`config.mk`:
```
export PLATFORM = asap7
export DESIGN_NAME = hazard_ctrl
export DESIGN_NICKNAME = d
export VERILOG_FILES = /design/src/rtl/hazard_ctrl.sv
export SDC_FILE = /design/constraint.sdc
export NUM_CORES = 1
export LEC_CHECK = 0
export ABC_AREA = 0
export BUFFER_PORTS_ARGS = -buffer_cell BUFx4_ASAP7_75t_R
export CORE_MARGIN = 3
export CORE_UTILIZATION = 54
export CORNER = TC
export CTS_CLUSTER_DIAMETER = 25
export DETAILED_ROUTE_END_ITERATION = 12
export PLACE_DENSITY = 0.8
export RECOVER_POWER = 100
export SKIP_LAST_GASP = 1
export SLEW_MARGIN = 10
export SYNTH_ARGS = -nofsm -noshare
export SYNTH_HDL_FRONTEND = slang
export SYNTH_SLANG_ARGS = --single-unit
```
`constraint.sdc`:
```
# times in ps, capacitances in fF
create_clock -name i_clk -period 600 [get_ports i_clk]
set_input_delay 0 -clock i_clk [delete_from_list [all_inputs] [get_ports i_clk]]
set_output_delay 0 -clock i_clk [all_outputs]
set_load 2 [all_outputs]
```
`src/rtl/hazard_ctrl.sv`:
```
// Hazard and sequencing controller for the 5-stage core: memory-wait freeze with timeout,
// EX redirect flush and load-use bubbles, plus saturating stall/flush counters.
module hazard_ctrl #(
  parameter int LU_BUBBLES  = 1,
  parameter int MEM_TIMEOUT = 64,
  parameter int CNT_W       = 32
) (
  input  logic             i_clk,
  input  logic             i_reset,
  input  logic             i_id_vld,
  input  logic [4:0]       i_id_rs1_addr,
  input  logic [4:0]       i_id_rs2_addr,
  input  logic             i_id_rs1_used,
  input  logic             i_id_rs2_used,
  input  logic [4:0]       i_ex_rd_addr,
  input  logic             i_ex_mem_rden,
  input  logic             i_ex_redirect,
  input  logic             i_mem_req,
  input  logic             i_mem_ack,
  output logic             o_pc_en,
  output logic             o_if_id_stall,
  output logic             o_if_id_flush,
  output logic             o_id_ex_stall,
  output logic             o_id_ex_flush,
  output logic             o_ex_mem_stall,
  output logic             o_mem_wb_flush,
  output logic             o_mem_err,
  output logic [CNT_W-1:0] o_stall_cnt,
  output logic [CNT_W-1:0] o_flush_cnt
);

  typedef enum logic [1:0] {
    ST_RUN  = 2'd0,
    ST_LU   = 2'd1,
    ST_WAIT = 2'd2
  } state_t;

  localparam logic [3:0] LU_INIT = 4'(LU_BUBBLES - 1);
  localparam logic [7:0] TMO     = 8'(MEM_TIMEOUT);

  state_t           state, state_nxt, ret, ret_nxt, eff;
  logic [3:0]       rem, rem_nxt;
  logic [7:0]       wcnt, wcnt_nxt;
  logic             lu, timeout, ms, act_redirect, act_bubble;
  logic             mem_err;
  logic [CNT_W-1:0] stall_cnt, flush_cnt;

  // Hazard decode; on a release cycle out of MEM_WAIT the saved return state governs behaviour.
  always_comb begin
    lu = i_id_vld & i_ex_mem_rden & (i_ex_rd_addr != 5'd0) &
         ((i_id_rs1_used & (i_id_rs1_addr == i_ex_rd_addr)) |
          (i_id_rs2_used & (i_id_rs2_addr == i_ex_rd_addr)));
    timeout      = (state == ST_WAIT) & (wcnt == TMO) & ~i_mem_ack;
    ms           = i_mem_req & ~i_mem_ack & ~timeout;
    eff          = (state == ST_WAIT) ? ret : state;
    act_redirect = ~ms & i_ex_redirect & (eff != ST_LU);
    act_bubble   = ~ms & ~act_redirect & ((eff == ST_LU) | lu);
  end

  // Next-state logic
  always_comb begin
    state_nxt = state;
    ret_nxt   = ret;
    rem_nxt   = rem;
    wcnt_nxt  = wcnt;
    if (ms) begin
      if (state == ST_WAIT) begin
        wcnt_nxt = wcnt + 8'd1;
      end else begin
        state_nxt = ST_WAIT;
        ret_nxt   = state;
        wcnt_nxt  = 8'd2;
      end
    end else if (eff == ST_LU) begin
      if (rem == 4'd1) begin
        state_nxt = ST_RUN;
        rem_nxt   = 4'd0;
      end else begin
        state_nxt = ST_LU;
        rem_nxt   = rem - 4'd1;
      end
    end else if (act_bubble && (LU_BUBBLES > 1)) begin
      state_nxt = ST_LU;
      rem_nxt   = LU_INIT;
    end else begin
      state_nxt = ST_RUN;
    end
  end

  // Output decode, reset forces a flush of the front end
  always_comb begin
    o_pc_en        = 1'b0;
    o_if_id_stall  = 1'b0;
    o_if_id_flush  = 1'b0;
    o_id_ex_stall  = 1'b0;
    o_id_ex_flush  = 1'b0;
    o_ex_mem_stall = 1'b0;
    o_mem_wb_flush = 1'b0;
    if (!i_reset) begin
      o_if_id_flush = 1'b1;
      o_id_ex_flush = 1'b1;
    end else if (ms) begin
      o_if_id_stall  = 1'b1;
      o_id_ex_stall  = 1'b1;
      o_ex_mem_stall = 1'b1;
      o_mem_wb_flush = 1'b1;
    end else if (act_redirect) begin
      o_pc_en       = 1'b1;
      o_if_id_flush = 1'b1;
      o_id_ex_flush = 1'b1;
    end else if (act_bubble) begin
      o_if_id_stall = 1'b1;
      o_id_ex_flush = 1'b1;
    end else begin
      o_pc_en = 1'b1;
    end
  end

  // State, sticky error and saturating counters
  always_ff @(posedge i_clk) begin
    if (!i_reset) begin
      state     <= ST_RUN;
      ret       <= ST_RUN;
      rem       <= 4'd0;
      wcnt      <= 8'd0;
      mem_err   <= 1'b0;
      stall_cnt <= '0;
      flush_cnt <= '0;
    end else begin
      state <= state_nxt;
      ret   <= ret_nxt;
      rem   <= rem_nxt;
      wcnt  <= wcnt_nxt;
      if (timeout) mem_err <= 1'b1;
      if (!o_pc_en && (stall_cnt != {CNT_W{1'b1}})) stall_cnt <= stall_cnt + CNT_W'(1);
      if (act_redirect && (flush_cnt != {CNT_W{1'b1}})) flush_cnt <= flush_cnt + CNT_W'(1);
    end
  end

  assign o_mem_err   = mem_err;
  assign o_stall_cnt = stall_cnt;
  assign o_flush_cnt = flush_cnt;

endmodule

```
# --- Word level (Yosys, flattened, before mapping) ---
# Index checks and enable logic that the tools add are counted.
op_classes:
  n_eq_ne: 10
  n_addsub: 4
  n_bitwise: 19
  reduce_logical: 5
  muxes: 23
op_table:
  columns: ["operator", "count"]
  rows:
  - ["$add 32x1->32 const B", 2]
  - ["$ne 32x32->1 const B", 2]
  - ["$mux 1", 17]
  - ["$and 1x1->1", 13]
  - ["$eq 5x5->1", 2]
  - ["$add 8x1->8 const B", 1]
  - ["$eq 8x7->1 const B", 1]
  - ["$mux 2", 4]
  - ["$mux 8", 1]
  - ["$reduce_bool 5->1", 1]
  - ["$eq 4x1->1 const B", 1]
  - ["$mux 4", 1]
  - ["$not 1->1", 4]
  - ["$sub 4x1->4 const B", 1]
  - ["$eq 2x1->1 const B", 1]
  - ["$eq 2x2->1 const B", 1]
  - ["$logic_and 1x1->1", 2]
  - ["$ne 2x1->1 const B", 1]
  - ["$ne 2x2->1 const B", 1]
  - ["$or 1x1->1", 2]
  - ["$reduce_and 2->1", 1]
  - ["$logic_not 1->1", 1]
word_totals:
  regBits: 81
  in_bits: 24
  word_cells: 68

# --- Depth between registers and ports, before layout ---
# Gate-level depths: netlist of run 1.
depth:
  ltp_word: 17
  depth_mapped: 8
  ltp_nobuf: 7

# --- Worst setup path before layout of run 1 ---
# No wires, ideal clock.
synth_timing:
  path_kind: "reg2reg"
  startpoint: "register stall_cnt[18] (netlist: o_stall_cnt[18])"
  endpoint: "register stall_cnt[4] (netlist: o_stall_cnt[4])"
  path_buffers: 2
  t_arrival_ps: 324.3
  setup_slack_ps: 255.6
  stages_incl_launch_ff: 9
  required_time_ps: 579.9
  cell_sequence: "DFFHQNx1 > OR5x1 > OR4x1 > OR3x1 > OR2x2 > BUFx3 > BUFx4f > NAND2x1 > OA211x2"
synth_via:
  elab_chain_len: 2
synth_rtl:
  columns: ["item", "line", "text"]
  rows:
  - ["start, declared", "46", "logic [CNT_W-1:0] stall_cnt, flush_cnt;"]
  - ["start signal, assigned", "135", "if (!o_pc_en && (stall_cnt != {CNT_W{1'b1}})) stall_cnt <= stall_cnt + CNT_W'(1);"]
  - ["$ne 32x32->1", "135", null]
  - ["$logic_and 1x1->1", "135", null]
# Every way passes these cells.
# A chain may end at the register's enable or synchronous reset.

# --- Final worst setup path of run 1 ---
layout_timing:
  startpoint: "register wcnt[5]"
  endpoint: "output port o_pc_en"
layout_via:
  elab_chain_len: 15
layout_rtl:
  columns: ["item", "line", "text"]
  rows:
  - ["start, declared", "43", "logic [7:0] wcnt, wcnt_nxt;"]
  - ["start signal, assigned", "133", "wcnt <= wcnt_nxt;"]
  - ["$eq 8x7->1 *", "53", "timeout = (state == ST_WAIT) & (wcnt == TMO) & ~i_mem_ack;"]
  - ["$and 1x1->1 * (2 in series)", "53", null]
  - ["$not 1->1 *", "54", "ms = i_mem_req & ~i_mem_ack & ~timeout;"]
  - ["$and 1x1->1 *", "54", null]
  - ["$not 1->1", "56, 57", null]
  - ["$and 1x1->1 (2 in series)", "56", "act_redirect = ~ms & i_ex_redirect & (eff != ST_LU);"]
  - ["$not 1->1", "57", "act_bubble = ~ms & ~act_redirect & ((eff == ST_LU) | lu);"]
  - ["$and 1x1->1 (2 in series)", "57", null]
  - ["$mux 1", "111", "end else if (act_bubble) begin"]
  - ["$mux 1", "107", "end else if (act_redirect) begin"]
  - ["$mux 1 *", "102", "end else if (ms) begin"]
  - ["$mux 1 *", "99", "if (!i_reset) begin"]
  - ["end, declared", "20", "output logic o_pc_en,"]
# Every way passes the cells marked *; elsewhere a longest branch is shown, timed or not.

==> summary.md, run 1 <==
| Metric | Value |
|---|---|
| Status | `finished clean` |
| Core area | `121 um2` |
| Total power draw | `0.293 mW` |
| Starting Density | `56.4%` |
| Hold Violations, Final | `0` |
| Die height | `17.2 um` |
| Unrepaired setup endpoints after global routing | `false` |
| Maximum VDD drop | `3430 uV` |
| Post-route DRC | `0` |
| P&R area growth vs syn | `17.3%` |
| CP max stage cell | `INVx1` |
| Post-DP HPWL | `1.20 mm` |
| Maximum clock rate | `1.98 GHz` |
| WP buf/inv | `2` |
| TritonCTS clock tree | `done` |
| Critical Path, Cell by Cell | `NAND2x1 -> OR4x1 -> OA21x2 -> AO211x2 -> INVx1 -> BUFx4` |
| Tcrit/Tclk final | `84.0%` |
| GRT overflow | `0` |
| P_leak | `77.7 nW` |
| Final ANT Viol Nets | `0` |
| Final net count | `648` |
| Clk root buf | `BUFx4` |
| Slew Viols, Final | `0` |
| Clock Pin Slew Worst Setup and Hold Paths | `24 ps` |
| Worst min-delay path category | `in -> reg` |
| Unique cell type count in the Yosys netlist | `33` |
| Crit path kind | `reg -> out` |
| ANT cells | `0` |
| M4 usage | `4.08%` |
| PwrDens | `3670 nW/um2` |
| Tightest Pin Transition | `213 ps` |
| Hold buffer count at cts | `3` |
| Total CTS buffers | `9` |
| M3 usage | `11.7%` |
| Port Buffers | `95` |
| WHS | `0.863 ps` |
| Critical-path maximum fanout | `26` |
| Clk sinks | `81` |
| GR peak layer | `M2` |
| CP Data Required Time | `600 ps` |
| Placed cells | `690` |
| Share of cells above drive strength 1 | `34.6%` |
| M2 usage in global routing | `13.3%` |
| Mapped Nets | `565` |
| Ys Warns | `1` |
| I/O Pins | `96` |
| Register area share after synthesis | `34.7%` |
| Commonest non-fill, non-tap cell in the layout | `BUFx4` |
| Die Span X | `17.2 um` |
| Mapped Area | `68.1 um2` |
| Vias | `5322` |
| Routability Congestion | `0.547` |
| Clock Tree Buf Depth | `2` |
| Yosys top cell by area | `DFFHQNx1` |
| DRT iter0 DRCs | `146` |
| Syn Area/Cell | `0.126 um2` |
| CTS resizes | `0` |
| Largest net degree at the start of global routing | `68` |
| Crit. End Element | `output pin` |
| First-pass GRT wire length | `2.49 mm` |
| CP top delay family | `buffers and inverters` |
| DRT Pass-1 Iters | `4` |
| Largest cells by area after synthesis | `DFFHQNx1, INVx1, AO31x2, OR4x1, OR3x1` |
| Area of the multi-input gates | `38.2 um2` |
| DR WL/cell | `2.21 um` |
| Post-Syn Instances | `541` |
| Synthesized flop and latch total | `81` |
| Post-CTS Repair Setup Buffers | `0` |
| Routed WL | `1.56 mm` |
| Final setup viols | `0` |
| Worst skew pair latency | `65 ps` |
| H-tree lvl count | `3` |
| CP Launch Type | `flip-flop` |
| Setup total negative slack | `0 ps` |
| Fillers | `597` |
| Shortest period the worst path allows | `504 ps` |
| FP Rows | `40` |
| Slowest stage delay, CP | `118 ps` |
| Vias/cell | `7.52` |
| Most frequent cells in the layout | `BUFx4, INVx1, DFFHQNx1` |
| Storage cell area | `23.6 um2` |
| Die area | `297 um2` |
| GRT Total Usage | `6.32%` |
| Final Skew | `4.05 ps` |
| Synth top area share | `34.7%` |
| Critical Path AT | `504 ps` |
| Worst slew margin | `33.5%` |
| Fin cells | `708` |
| Vias in the first global route | `4908` |
| Max-cap violations | `0` |
## cell families (layout without fill, tap and decap cells)
| logic type | after synthesis | after routing | share of synthesized area [%] |
|---|---|---|---|
| buf+inv | 119 | 206 | 9.14 |
| simple gates | 210 | 210 | 30.0 |
| flops | 81 | 81 | 34.7 |
| xor+xnor | 14 | 14 | 3.30 |
| compound gates | 117 | 117 | 22.9 |
## report_power, final
group	switching, mW	internal (mW)
Combinational	0.0148	0.0137
Clock	0.0537	0.0492
Sequential	0.00137	0.160
Total	0.0699	0.223
## worst reg2reg max path: stages, from the launching register on
cell and delay [ps]:
DFFHQNx1 72, NAND2x1 22, OR4x1 28, OA21x2 51, AO211x2 81, INVx1 114, OR5x1 73, OA211x2 39
## path summary, 6_finish.rpt
check	start	end	slack [ps]	cells after the start
max	wcnt[5]$_SDFFE_PN0P_	o_pc_en	96	6
min	i_reset	o_stall_cnt[0]$_SDFFE_PN0P_	0.9	2
max reg2reg	wcnt[5]$_SDFFE_PN0P_	o_stall_cnt[29]$_SDFFE_PN0P_	117	7
min reg2reg	o_mem_err$_SDFFE_PN0P_	o_mem_err$_SDFFE_PN0P_	53	1
## Yosys cell counts, drive strengths merged
cell and n:
NOR3 4, AOI21 18, AOI221 3, OR5 16, AND5 16, XNOR2 14, AO31 17, AO21 28
AO211 1, OR2 14, BUF 27, AOI211 9, INV 92, AND3 26, OR4 35, NAND2 6
AND4 13, AO32 1, OA21 15, AND2 25, DFFHQN 81, OAI21 9, OA211 14, NOR2 24
AO22 1, OR3 31, OA31 1
## flip-flops by register name, summed over array words and instances, names as in the netlist
signal       flops
o_stall_cnt     32
o_flush_cnt     32
o_mem_err        1
ret              2
state            2
wcnt             8
rem              4
## metal layers
metal	wire (um)	vias up
M7	0	-
M6	0	0
M5	54	2
M4	229	68
M3	714	340
M2	564	2819
M1	-	2093
## stage by stage
step | instance area, um2 | setup slack [ps] | utilization (%)
4_1_cts | 79.9 | 93.8 | 66.2
2_1_floorplan | 68.1 | 256 | -
3_3_place_gp | 78.0 | 126 | 64.6
6_report | 79.9 | 96.1 | 66.2
3_5_place_dp | 78.0 | 122 | 64.6
5_1_grt | 79.9 | 75.8 | 66.2
## cell type report
cell class	count	area share [%]
Timing Repair Buffer	99	12.5
Multi-Input combinational cell	341	47.8
Inverter	92	5.04
Clock buffer	14	2.04
Tap cell	80	2.92
Sequential cell	81	29.6
Clock inverter	1	0.0913
Power figures use the tool's default switching activity.
==> run 2, diff against run 1 <==
--- a/config.mk
+++ b/config.mk
@@ -5,14 +5,14 @@
 export SDC_FILE = /design/constraint.sdc
 export NUM_CORES = 1
 export LEC_CHECK = 0
-export ABC_AREA = 0
+export ABC_AREA = 1
 export BUFFER_PORTS_ARGS = -buffer_cell BUFx4_ASAP7_75t_R
 export CORE_MARGIN = 3
 export CORE_UTILIZATION = 54
 export CORNER = TC
 export CTS_CLUSTER_DIAMETER = 25
 export DETAILED_ROUTE_END_ITERATION = 12
-export PLACE_DENSITY = 0.8
+export PLACE_DENSITY = 0.79
 export RECOVER_POWER = 100
 export SKIP_LAST_GASP = 1
 export SLEW_MARGIN = 10
==> constraint.sdc (replaced) <==
# times in ps, capacitances in fF
create_clock -name i_clk -period 501 [get_ports i_clk]
set_input_delay 0 -clock i_clk [delete_from_list [all_inputs] [get_ports i_clk]]
set_output_delay 0 -clock i_clk [all_outputs]
set_load 2 [all_outputs]
==> run 2 against run 1 <==
  * Critical path depth increased by 6
  * Combinational power increased by 58%
  * Via count decreased by 1.1%
  * Non-clock buffer count increased by 4
  * Largest power group unchanged
  * Global-route usage decreased by 0.30 points
  * Final area increased by 13%
  * Cell count increased by 17%
  * Wire length increased by 0.83%
  * First-iteration DRC count decreased by 37%
  * Sequential cell count unchanged
==> summary.md, run 2 <==
| Metric | Value |
|---|---|
| Final core utilization | `65.2% (-1.0 points)` |
| Vias in the first global route | `5238 (+6.7%)` |
| Vias | `5262 (-1.1%)` |
| Worst Reg2Reg Path Length in Cells | `12 (+5)` |
| GRT overflow | `0 (unchanged)` |
| Fraction of registers with async set/reset | `0% (unchanged)` |
| Main synth FF type | `DFFHQNx1` |
| DRT iter0 DRCs | `92 (-37%)` |
| H-tree lvl count | `3 (unchanged)` |
| Hold Path Origin | `i_mem_req` |
| Setup total negative slack | `0 ps (unchanged)` |
| Critical-path maximum fanout | `28 (+7.7%)` |
| Largest net degree at the start of global routing | `45 (-34%)` |
| Flop-to-flop setup slack | `55 ps (-63 ps)` |
| ANT cells | `0 (unchanged)` |
| Critical Path AT | `498 ps (-6 ps)` |
| Status | `finished clean` |
| Final setup viols | `0 (unchanged)` |
| Fin cells | `830 (+17%)` |
| Largest cells by area after synthesis | `DFFHQNx1, NOR2x1, AOI21x1, NAND2x1, XOR2x2` |
| Mapped Area | `77.1 um2 (+13%)` |
| Slew Viols, Final | `0 (unchanged)` |
| Setup crit start | `wcnt[1]$_SDFFE_PN0P_` |
| Yosys top cell by area | `DFFHQNx1` |
| Routed wl M4 | `157 um (-31%)` |
| Worst min-delay path category | `in -> reg` |
| Worst slew margin | `21.4% (-12 points)` |
| DRT Pass-1 Iters | `4 (unchanged)` |
| Syn Area/Cell | `0.119 um2 (-5.1%)` |
| Crit path kind | `reg -> reg` |
| CP top delay family | `simple AND/OR/NAND/NOR gates` |
| Port Buffers | `95 (unchanged)` |
| Post-route DRC | `0 (unchanged)` |
| Fillers | `774 (+30%)` |
| P_leak | `86.3 nW (+11%)` |
| Placed cells | `810 (+17%)` |
| Starting Density | `55.9% (-0.55 points)` |
| Synth cell count leaders | `INVx1, NOR2x1, DFFHQNx1` |
| DP Area | `88.0 um2 (+13%)` |
| DR WL M3 | `762 um (+6.7%)` |
| Worst skew pair latency | `64 ps (about the same)` |
| Count leader, synth | `INVx1` |
| Mapped Nets | `669 (+18%)` |
| Die Span X | `17.9 um (+4.1%)` |
| First-pass GRT wire length | `2.54 mm (+1.8%)` |
| Design area | `89.9 um2 (+13%)` |
| CTS resizes | `0 (unchanged)` |
| Final net count | `763 (+18%)` |
| CP Data Required Time | `552 ps (-48 ps)` |
| Die height | `17.9 um (+4.1%)` |
| Unrepaired setup endpoints after global routing | `false` |
| TritonCTS clock tree | `done` |
| CP max stage cell | `DFFHQNx1` |
| CP Launch Type | `flip-flop` |
| Synth top area share | `30.7% (-4.0 points)` |
| Slowest stage delay, CP | `70 ps (-48 ps)` |
| Tightest Pin Transition | `251 ps (+38.8 ps)` |
| Wl on M2 | `562 um (-0.35%)` |
| CP Depth | `12 (+6)` |
| Clock Pin Slew Worst Setup and Hold Paths | `24 ps (about the same)` |
| Tcrit/Tclk final | `89.1%` |
| Share of cells above drive strength 1 | `29.4% (-5.1 points)` |
| Ys Warns | `1 (unchanged)` |
| Clk sinks | `81 (unchanged)` |
| R2r endpoint | `o_flush_cnt[26]$_SDFFE_PN0P_` |
| Routability Congestion | `0.561 (+2.7%)` |
| Final ANT Viol Nets | `0 (unchanged)` |
| Clock Tree Buf Depth | `2 (unchanged)` |
| Routed WL | `1.58 mm (+0.83%)` |
| FP Rows | `43 (+7.5%)` |
| Maximum VDD drop | `1820 uV (-47%)` |
| Post-DP HPWL | `1.26 mm (+5.8%)` |
| Maximum clock rate | `2.24 GHz` |
| Total power draw | `0.379 mW (+29%)` |
| Max-cap violations | `0 (unchanged)` |
| Critical Path, Cell by Cell | `NAND2x1 -> NOR3x1 -> NAND3x1 -> NAND2x2 -> INVx1 -> NOR2x1 -> OAI21x1 -> BUFx3 -> NOR2x1 -> NAND2x1 -> NAND2x1 -> NOR2x1` |
| Register area share after synthesis | `30.7% (-4.0 points)` |
| DR WL/cell | `1.90 um (-14%)` |
| Reg2reg start | `wcnt[1]$_SDFFE_PN0P_` |
| Synthesized flop and latch total | `81 (unchanged)` |
| Post-Syn Instances | `645 (+19%)` |
| P&R area growth vs syn | `16.6%` |
| GRT Total Usage | `6.02% (-0.30 points)` |
| WP buf/inv | `2 (unchanged)` |
| Shortest period the worst path allows | `446 ps` |
| PwrDens | `4210 nW/um2 (+15%)` |
| Most frequent cells in the layout | `INVx1, BUFx4, NOR2x1` |
| Core area | `138 um2 (+14%)` |
| Hold Violations, Final | `0 (unchanged)` |
| Total CTS buffers | `9 (unchanged)` |
| Commonest non-fill, non-tap cell in the layout | `INVx1` |
| Crit path to | `o_flush_cnt[26]$_SDFFE_PN0P_` |
| Clk root buf | `BUFx4` |
| Crit. End Element | `flip-flop` |
| Vias/cell | `6.34 (-16%)` |
| I/O Pins | `96 (unchanged)` |
| Unique cell type count in the Yosys netlist | `33 (unchanged)` |
| Die area | `322 um2 (+8.5%)` |
| Final Skew | `3.81 ps (-0.234 ps)` |
run 2: cell types whose count changed after synthesis, sizes merged, moves of 16 or more:
cell | before | now
NAND2 | 6 | 78
AO31 | 17 | 1
INV | 92 | 109
OR4 | 35 | 3
OR3 | 31 | 8
NAND3 | 0 | 24
OR5 | 16 | 0
NOR2 | 24 | 89
AOI21 | 18 | 58
XOR2 | 0 | 28
run 2: what timing repair did:
item | in CTS | in global routing
endpoints found under the hold margin | 5 | 0
hold buffers | 4 | 0
setup buffers | 0 | 0
run 2: worst min-delay path by stage:
stage / end / cells after the start
global route: wcnt[1]$_SDFFE_PN0P_ / 5
CTS: wcnt[1]$_SDFFE_PN0P_ / 5
global placement: wcnt[1]$_SDFFE_PN0P_ / 3
detailed placement: wcnt[1]$_SDFFE_PN0P_ / 3
floorplan: wcnt[1]$_SDFFE_PN0P_ / 2
finish: wcnt[1]$_SDFFE_PN0P_ / 5
run 2: through the flow:
stage	hold slack (ps)	worst slack, ps
2_1_floorplan	20.8	151
3_3_place_gp	53.2	84.7
3_5_place_dp	51.6	76.3
4_1_cts	5.45	76.5
5_1_grt	5.05	32.8
6_report	7.02	54.6
run 2: layout make-up:
type                       count  area [um2]  area share, %
clock buffer                  16        2.01           2.24
inverter                     109        4.86           5.40
multi-input combinational    435        46.6           51.8
tap                           86        2.51           2.79
timing repair buffer         103        10.3           11.4
sequential                    81        23.6           26.3
run 2: metal layers:
metal  track usage [%]  part of all wire, %
M6                   0                    0
M3                12.2                   48
M2                11.5                   36
M4                2.99                   10
M7                   0                    0
M5                2.61                  6.0
run 2: kinds of logic after synthesis:
logic type | count (synthesis) | share of synthesized area [%]
and+or+nand+nor | 279 | 36.3
buffers and inverters | 129 | 8.46
AOI/OAI and AO/OA | 127 | 18.5
DFF | 81 | 30.7
xor gates and xnor gates | 29 | 6.04
run 2: power breakdown:
group / total [mW] / switching (mW) / internal (mW)
sequential: 0.195 / 0.00223 / 0.193
clock: 0.139 / 0.0653 / 0.0735
combinational: 0.0451 / 0.0260 / 0.0191
run 2: worst register-to-register path, stage delays in order, from the launching register on:
cell,delay [ps]
DFFHQNx1,70
NAND2x1,24
NOR3x1,17
NAND3x1,39
NAND2x2,41
INVx1,33
NOR2x1,27
OAI21x1,14
BUFx3,52
NOR2x1,58
NAND2x1,30
NAND2x1,14
NOR2x1,15
==> run 3, diff against run 2 <==
--- a/config.mk
+++ b/config.mk
@@ -8,11 +8,10 @@
 export ABC_AREA = 1
 export BUFFER_PORTS_ARGS = -buffer_cell BUFx4_ASAP7_75t_R
 export CORE_MARGIN = 3
-export CORE_UTILIZATION = 54
+export CORE_UTILIZATION = 35
 export CORNER = TC
 export CTS_CLUSTER_DIAMETER = 25
 export DETAILED_ROUTE_END_ITERATION = 12
-export PLACE_DENSITY = 0.79
 export RECOVER_POWER = 100
 export SKIP_LAST_GASP = 1
 export SLEW_MARGIN = 10
==> run 3 against run 2 <==
  * Sequential power about the same
  * Global-route usage decreased by 1.4 points
  * Cell count increased by 2.9%
  * Die area increased by 35%
  * Clock skew increased by 0.87 ps
  * Total power decreased by 4.1%
  * Utilization decreased by 23 points
  * Clock-buffer cell count decreased by 1
  * Maximum frequency increased by 0.59%
  * Critical path type unchanged
==> summary.md, run 3 (same netlist as run 2, synthesis figures left out) <==
| Metric | Value |
|---|---|
| H-tree lvl count | `3 (unchanged)` |
| Starting Density | `35.7% (-20 points)` |
| Die height | `20.8 um (+16%)` |
| CTS resizes | `0 (unchanged)` |
| Fillers | `1084 (+40%)` |
| Vias in the first global route | `5210 (-0.53%)` |
| Worst hold path endpoint | `wcnt[1]$_SDFFE_PN0P_` |
| Share of cells above drive strength 1 | `29.5% (+0.055 points)` |
| CP top delay family | `simple AND/OR/NAND/NOR gates` |
| Design area | `90.3 um2 (+0.44%)` |
| Hold Violations, Final | `0 (unchanged)` |
| Worst min-delay path category | `in -> reg` |
| Post-CTS Repair Setup Buffers | `0 (unchanged)` |
| PwrDens | `4020 nW/um2 (-4.5%)` |
| DRT Pass-1 Iters | `4 (unchanged)` |
| CP Data Required Time | `559 ps (+7 ps)` |
| Tightest Pin Transition | `260 ps (+9.01 ps)` |
| WHS | `6.49 ps (-0.525 ps)` |
| Slowest stage delay, CP | `72 ps (+2 ps)` |
| Post-route DRC | `0 (unchanged)` |
| Shortest period the worst path allows | `444 ps (-2.61 ps)` |
| Worst skew pair latency | `66 ps (+2 ps)` |
| Max-cap violations | `0 (unchanged)` |
| DRT iter0 DRCs | `38 (-59%)` |
| R2r endpoint | `o_stall_cnt[6]$_SDFFE_PN0P_` |
| Hold Path Origin | `i_mem_req` |
| Crit path kind | `reg -> reg` |
| Worst Reg2Reg Path Length in Cells | `10 (-2)` |
| P&R area growth vs syn | `17.1%` |
| GRT Total Usage | `4.67% (-1.4 points)` |
| Final core utilization | `41.8% (-23 points)` |
| Hold path depth | `5 (unchanged)` |
| Area of the multi-input gates | `46.5 um2 (-0.13%)` |
| Placed cells | `834 (+3.0%)` |
| Die area | `434 um2 (+35%)` |
| Reg2reg start | `o_stall_cnt[0]$_SDFFE_PN0P_` |
| Post-place setup slack | `95.4 ps (+19.1 ps)` |
| Port Buffers | `95 (unchanged)` |
| WP buf/inv | `2 (unchanged)` |
| Post-DP HPWL | `1.34 mm (+6.1%)` |
| Routed WL | `1.70 mm (+7.9%)` |
| Final Skew | `4.69 ps (+0.874 ps)` |
| Total power draw | `0.363 mW (-4.1%)` |
| Clk root buf | `BUFx4` |
| Most frequent cells in the layout | `INVx1, BUFx4, NOR2x1` |
| Worst slew margin | `18.6% (-2.8 points)` |
| Slew Viols, Final | `0 (unchanged)` |
| Die Span X | `20.8 um (+16%)` |
| Maximum VDD drop | `1270 uV (-30%)` |
| Final ANT Viol Nets | `0 (unchanged)` |
| Vias/cell | `6.29 (-0.72%)` |
| ANT cells | `0 (unchanged)` |
| DR WL/cell | `1.99 um (+4.9%)` |
| FP Rows | `54 (+26%)` |
| Setup total negative slack | `0 ps (unchanged)` |
| First-pass GRT wire length | `2.62 mm (+3.1%)` |
| Fin worst setup slack | `57.3 ps (+2.61 ps)` |
| Status | `finished clean` |
| Tcrit/Tclk final | `88.6% (-0.52 points)` |
| Largest net degree at the start of global routing | `45 (unchanged)` |
| Routability Congestion | `0.565 (+0.64%)` |
| TritonCTS clock tree | `done` |
| DP Area | `88.9 um2 (+0.93%)` |
| Final net count | `765 (+0.26%)` |
| Vias | `5375 (+2.1%)` |
| Clock Tree Buf Depth | `2 (unchanged)` |
| Total CTS buffers | `9 (unchanged)` |
| Maximum clock rate | `2.25 GHz (+0.59%)` |
| Crit. End Element | `flip-flop` |
| Final setup viols | `0 (unchanged)` |
| Critical Path, Cell by Cell | `NOR2x1 -> NAND2x2 -> NOR3x2 -> NAND3x2 -> NOR3x1 -> INVx6 -> OAI21x1 -> BUFx3 -> NAND2x1 -> AOI21x1` |
| CP max stage cell | `DFFHQNx1` |
| I/O Pins | `96 (unchanged)` |
| Core area | `216 um2 (+56%)` |
| Critical-path maximum fanout | `19 (-32%)` |
| P_leak | `85.9 nW (-0.54%)` |
| CP Launch Type | `flip-flop` |
| GRT overflow | `0 (unchanged)` |
| Critical Path AT | `502 ps (+4 ps)` |
| Commonest non-fill, non-tap cell in the layout | `INVx1` |
| Fin cells | `854 (+2.9%)` |
| Flop-to-flop setup slack | `57 ps (+3 ps)` |
| Clock Pin Slew Worst Setup and Hold Paths | `24 ps (about the same)` |
| Clk sinks | `81 (unchanged)` |
| Unrepaired setup endpoints after global routing | `false` |
| Storage cell area | `23.6 um2 (unchanged)` |
[run 3: changes by cell type in the layout (fill, tap and decap cells not counted), sizes merged]
cell / previous run / this run
BUF: 119 / 120
INV: 109 / 110
[run 3: worst reg2reg max path, stage delays in order (launching register included)]
cell and delay, ps:
DFFHQNx1 72, NOR2x1 35, NAND2x2 29, NOR3x2 35, NAND3x2 30, NOR3x1 52, INVx6 49, OAI21x1 58
BUFx3 48, NAND2x1 17, AOI21x1 11
[run 3: worst max path at each step]
stage | start | to | cells after the start
3_5_place_dp | o_stall_cnt[0]$_SDFFE_PN0P_ | o_stall_cnt[0]$_SDFFE_PN0P_ | 10
3_3_place_gp | o_stall_cnt[0]$_SDFFE_PN0P_ | o_stall_cnt[0]$_SDFFE_PN0P_ | 10
5_1_grt | o_stall_cnt[0]$_SDFFE_PN0P_ | o_stall_cnt[0]$_SDFFE_PN0P_ | 10
2_1_floorplan | wcnt[1]$_SDFFE_PN0P_ | o_stall_cnt[22]$_SDFFE_PN0P_ | 10
4_1_cts | state[1]$_SDFFE_PN0P_ | o_pc_en | 8
6_report | o_stall_cnt[0]$_SDFFE_PN0P_ | o_stall_cnt[6]$_SDFFE_PN0P_ | 10
[run 3: layout make-up]
| class | instances | area share [%] |
|---|---|---|
| multi-input combinational | 435 | 51.6 |
| sequential | 81 | 26.2 |
| clock buffer | 15 | 1.79 |
| clock inverter | 1 | 0.0808 |
| tap | 108 | 3.49 |
| inverter | 109 | 5.38 |
| timing repair buffer | 105 | 11.5 |
[run 3: per-layer routing]
layer	track usage, %	part of all wire (%)	vias up	routed length [um]
M7	0	0	-	0
M6	0	0	0	0
M5	1.82	5.7	0	97
M4	2.74	11	62	192
M3	8.74	45	239	758
M2	9.61	38	2856	652
M1	-	-	2218	-
[run 3: report_power, final]
group	switching (mW)	internal (mW)	leakage [nW]
clock	0.0665	0.0562	2.00
sequential	0.00207	0.193	17.8
combinational	0.0265	0.0193	66.1
total	0.0950	0.268	85.9
[run 3: repair_timing]
action / 4_1_cts / 5_1_grt
endpoints found under the setup margin: 0 / 0
hold buffers: 4 / 0
hold endpoints to repair: 6 / 0
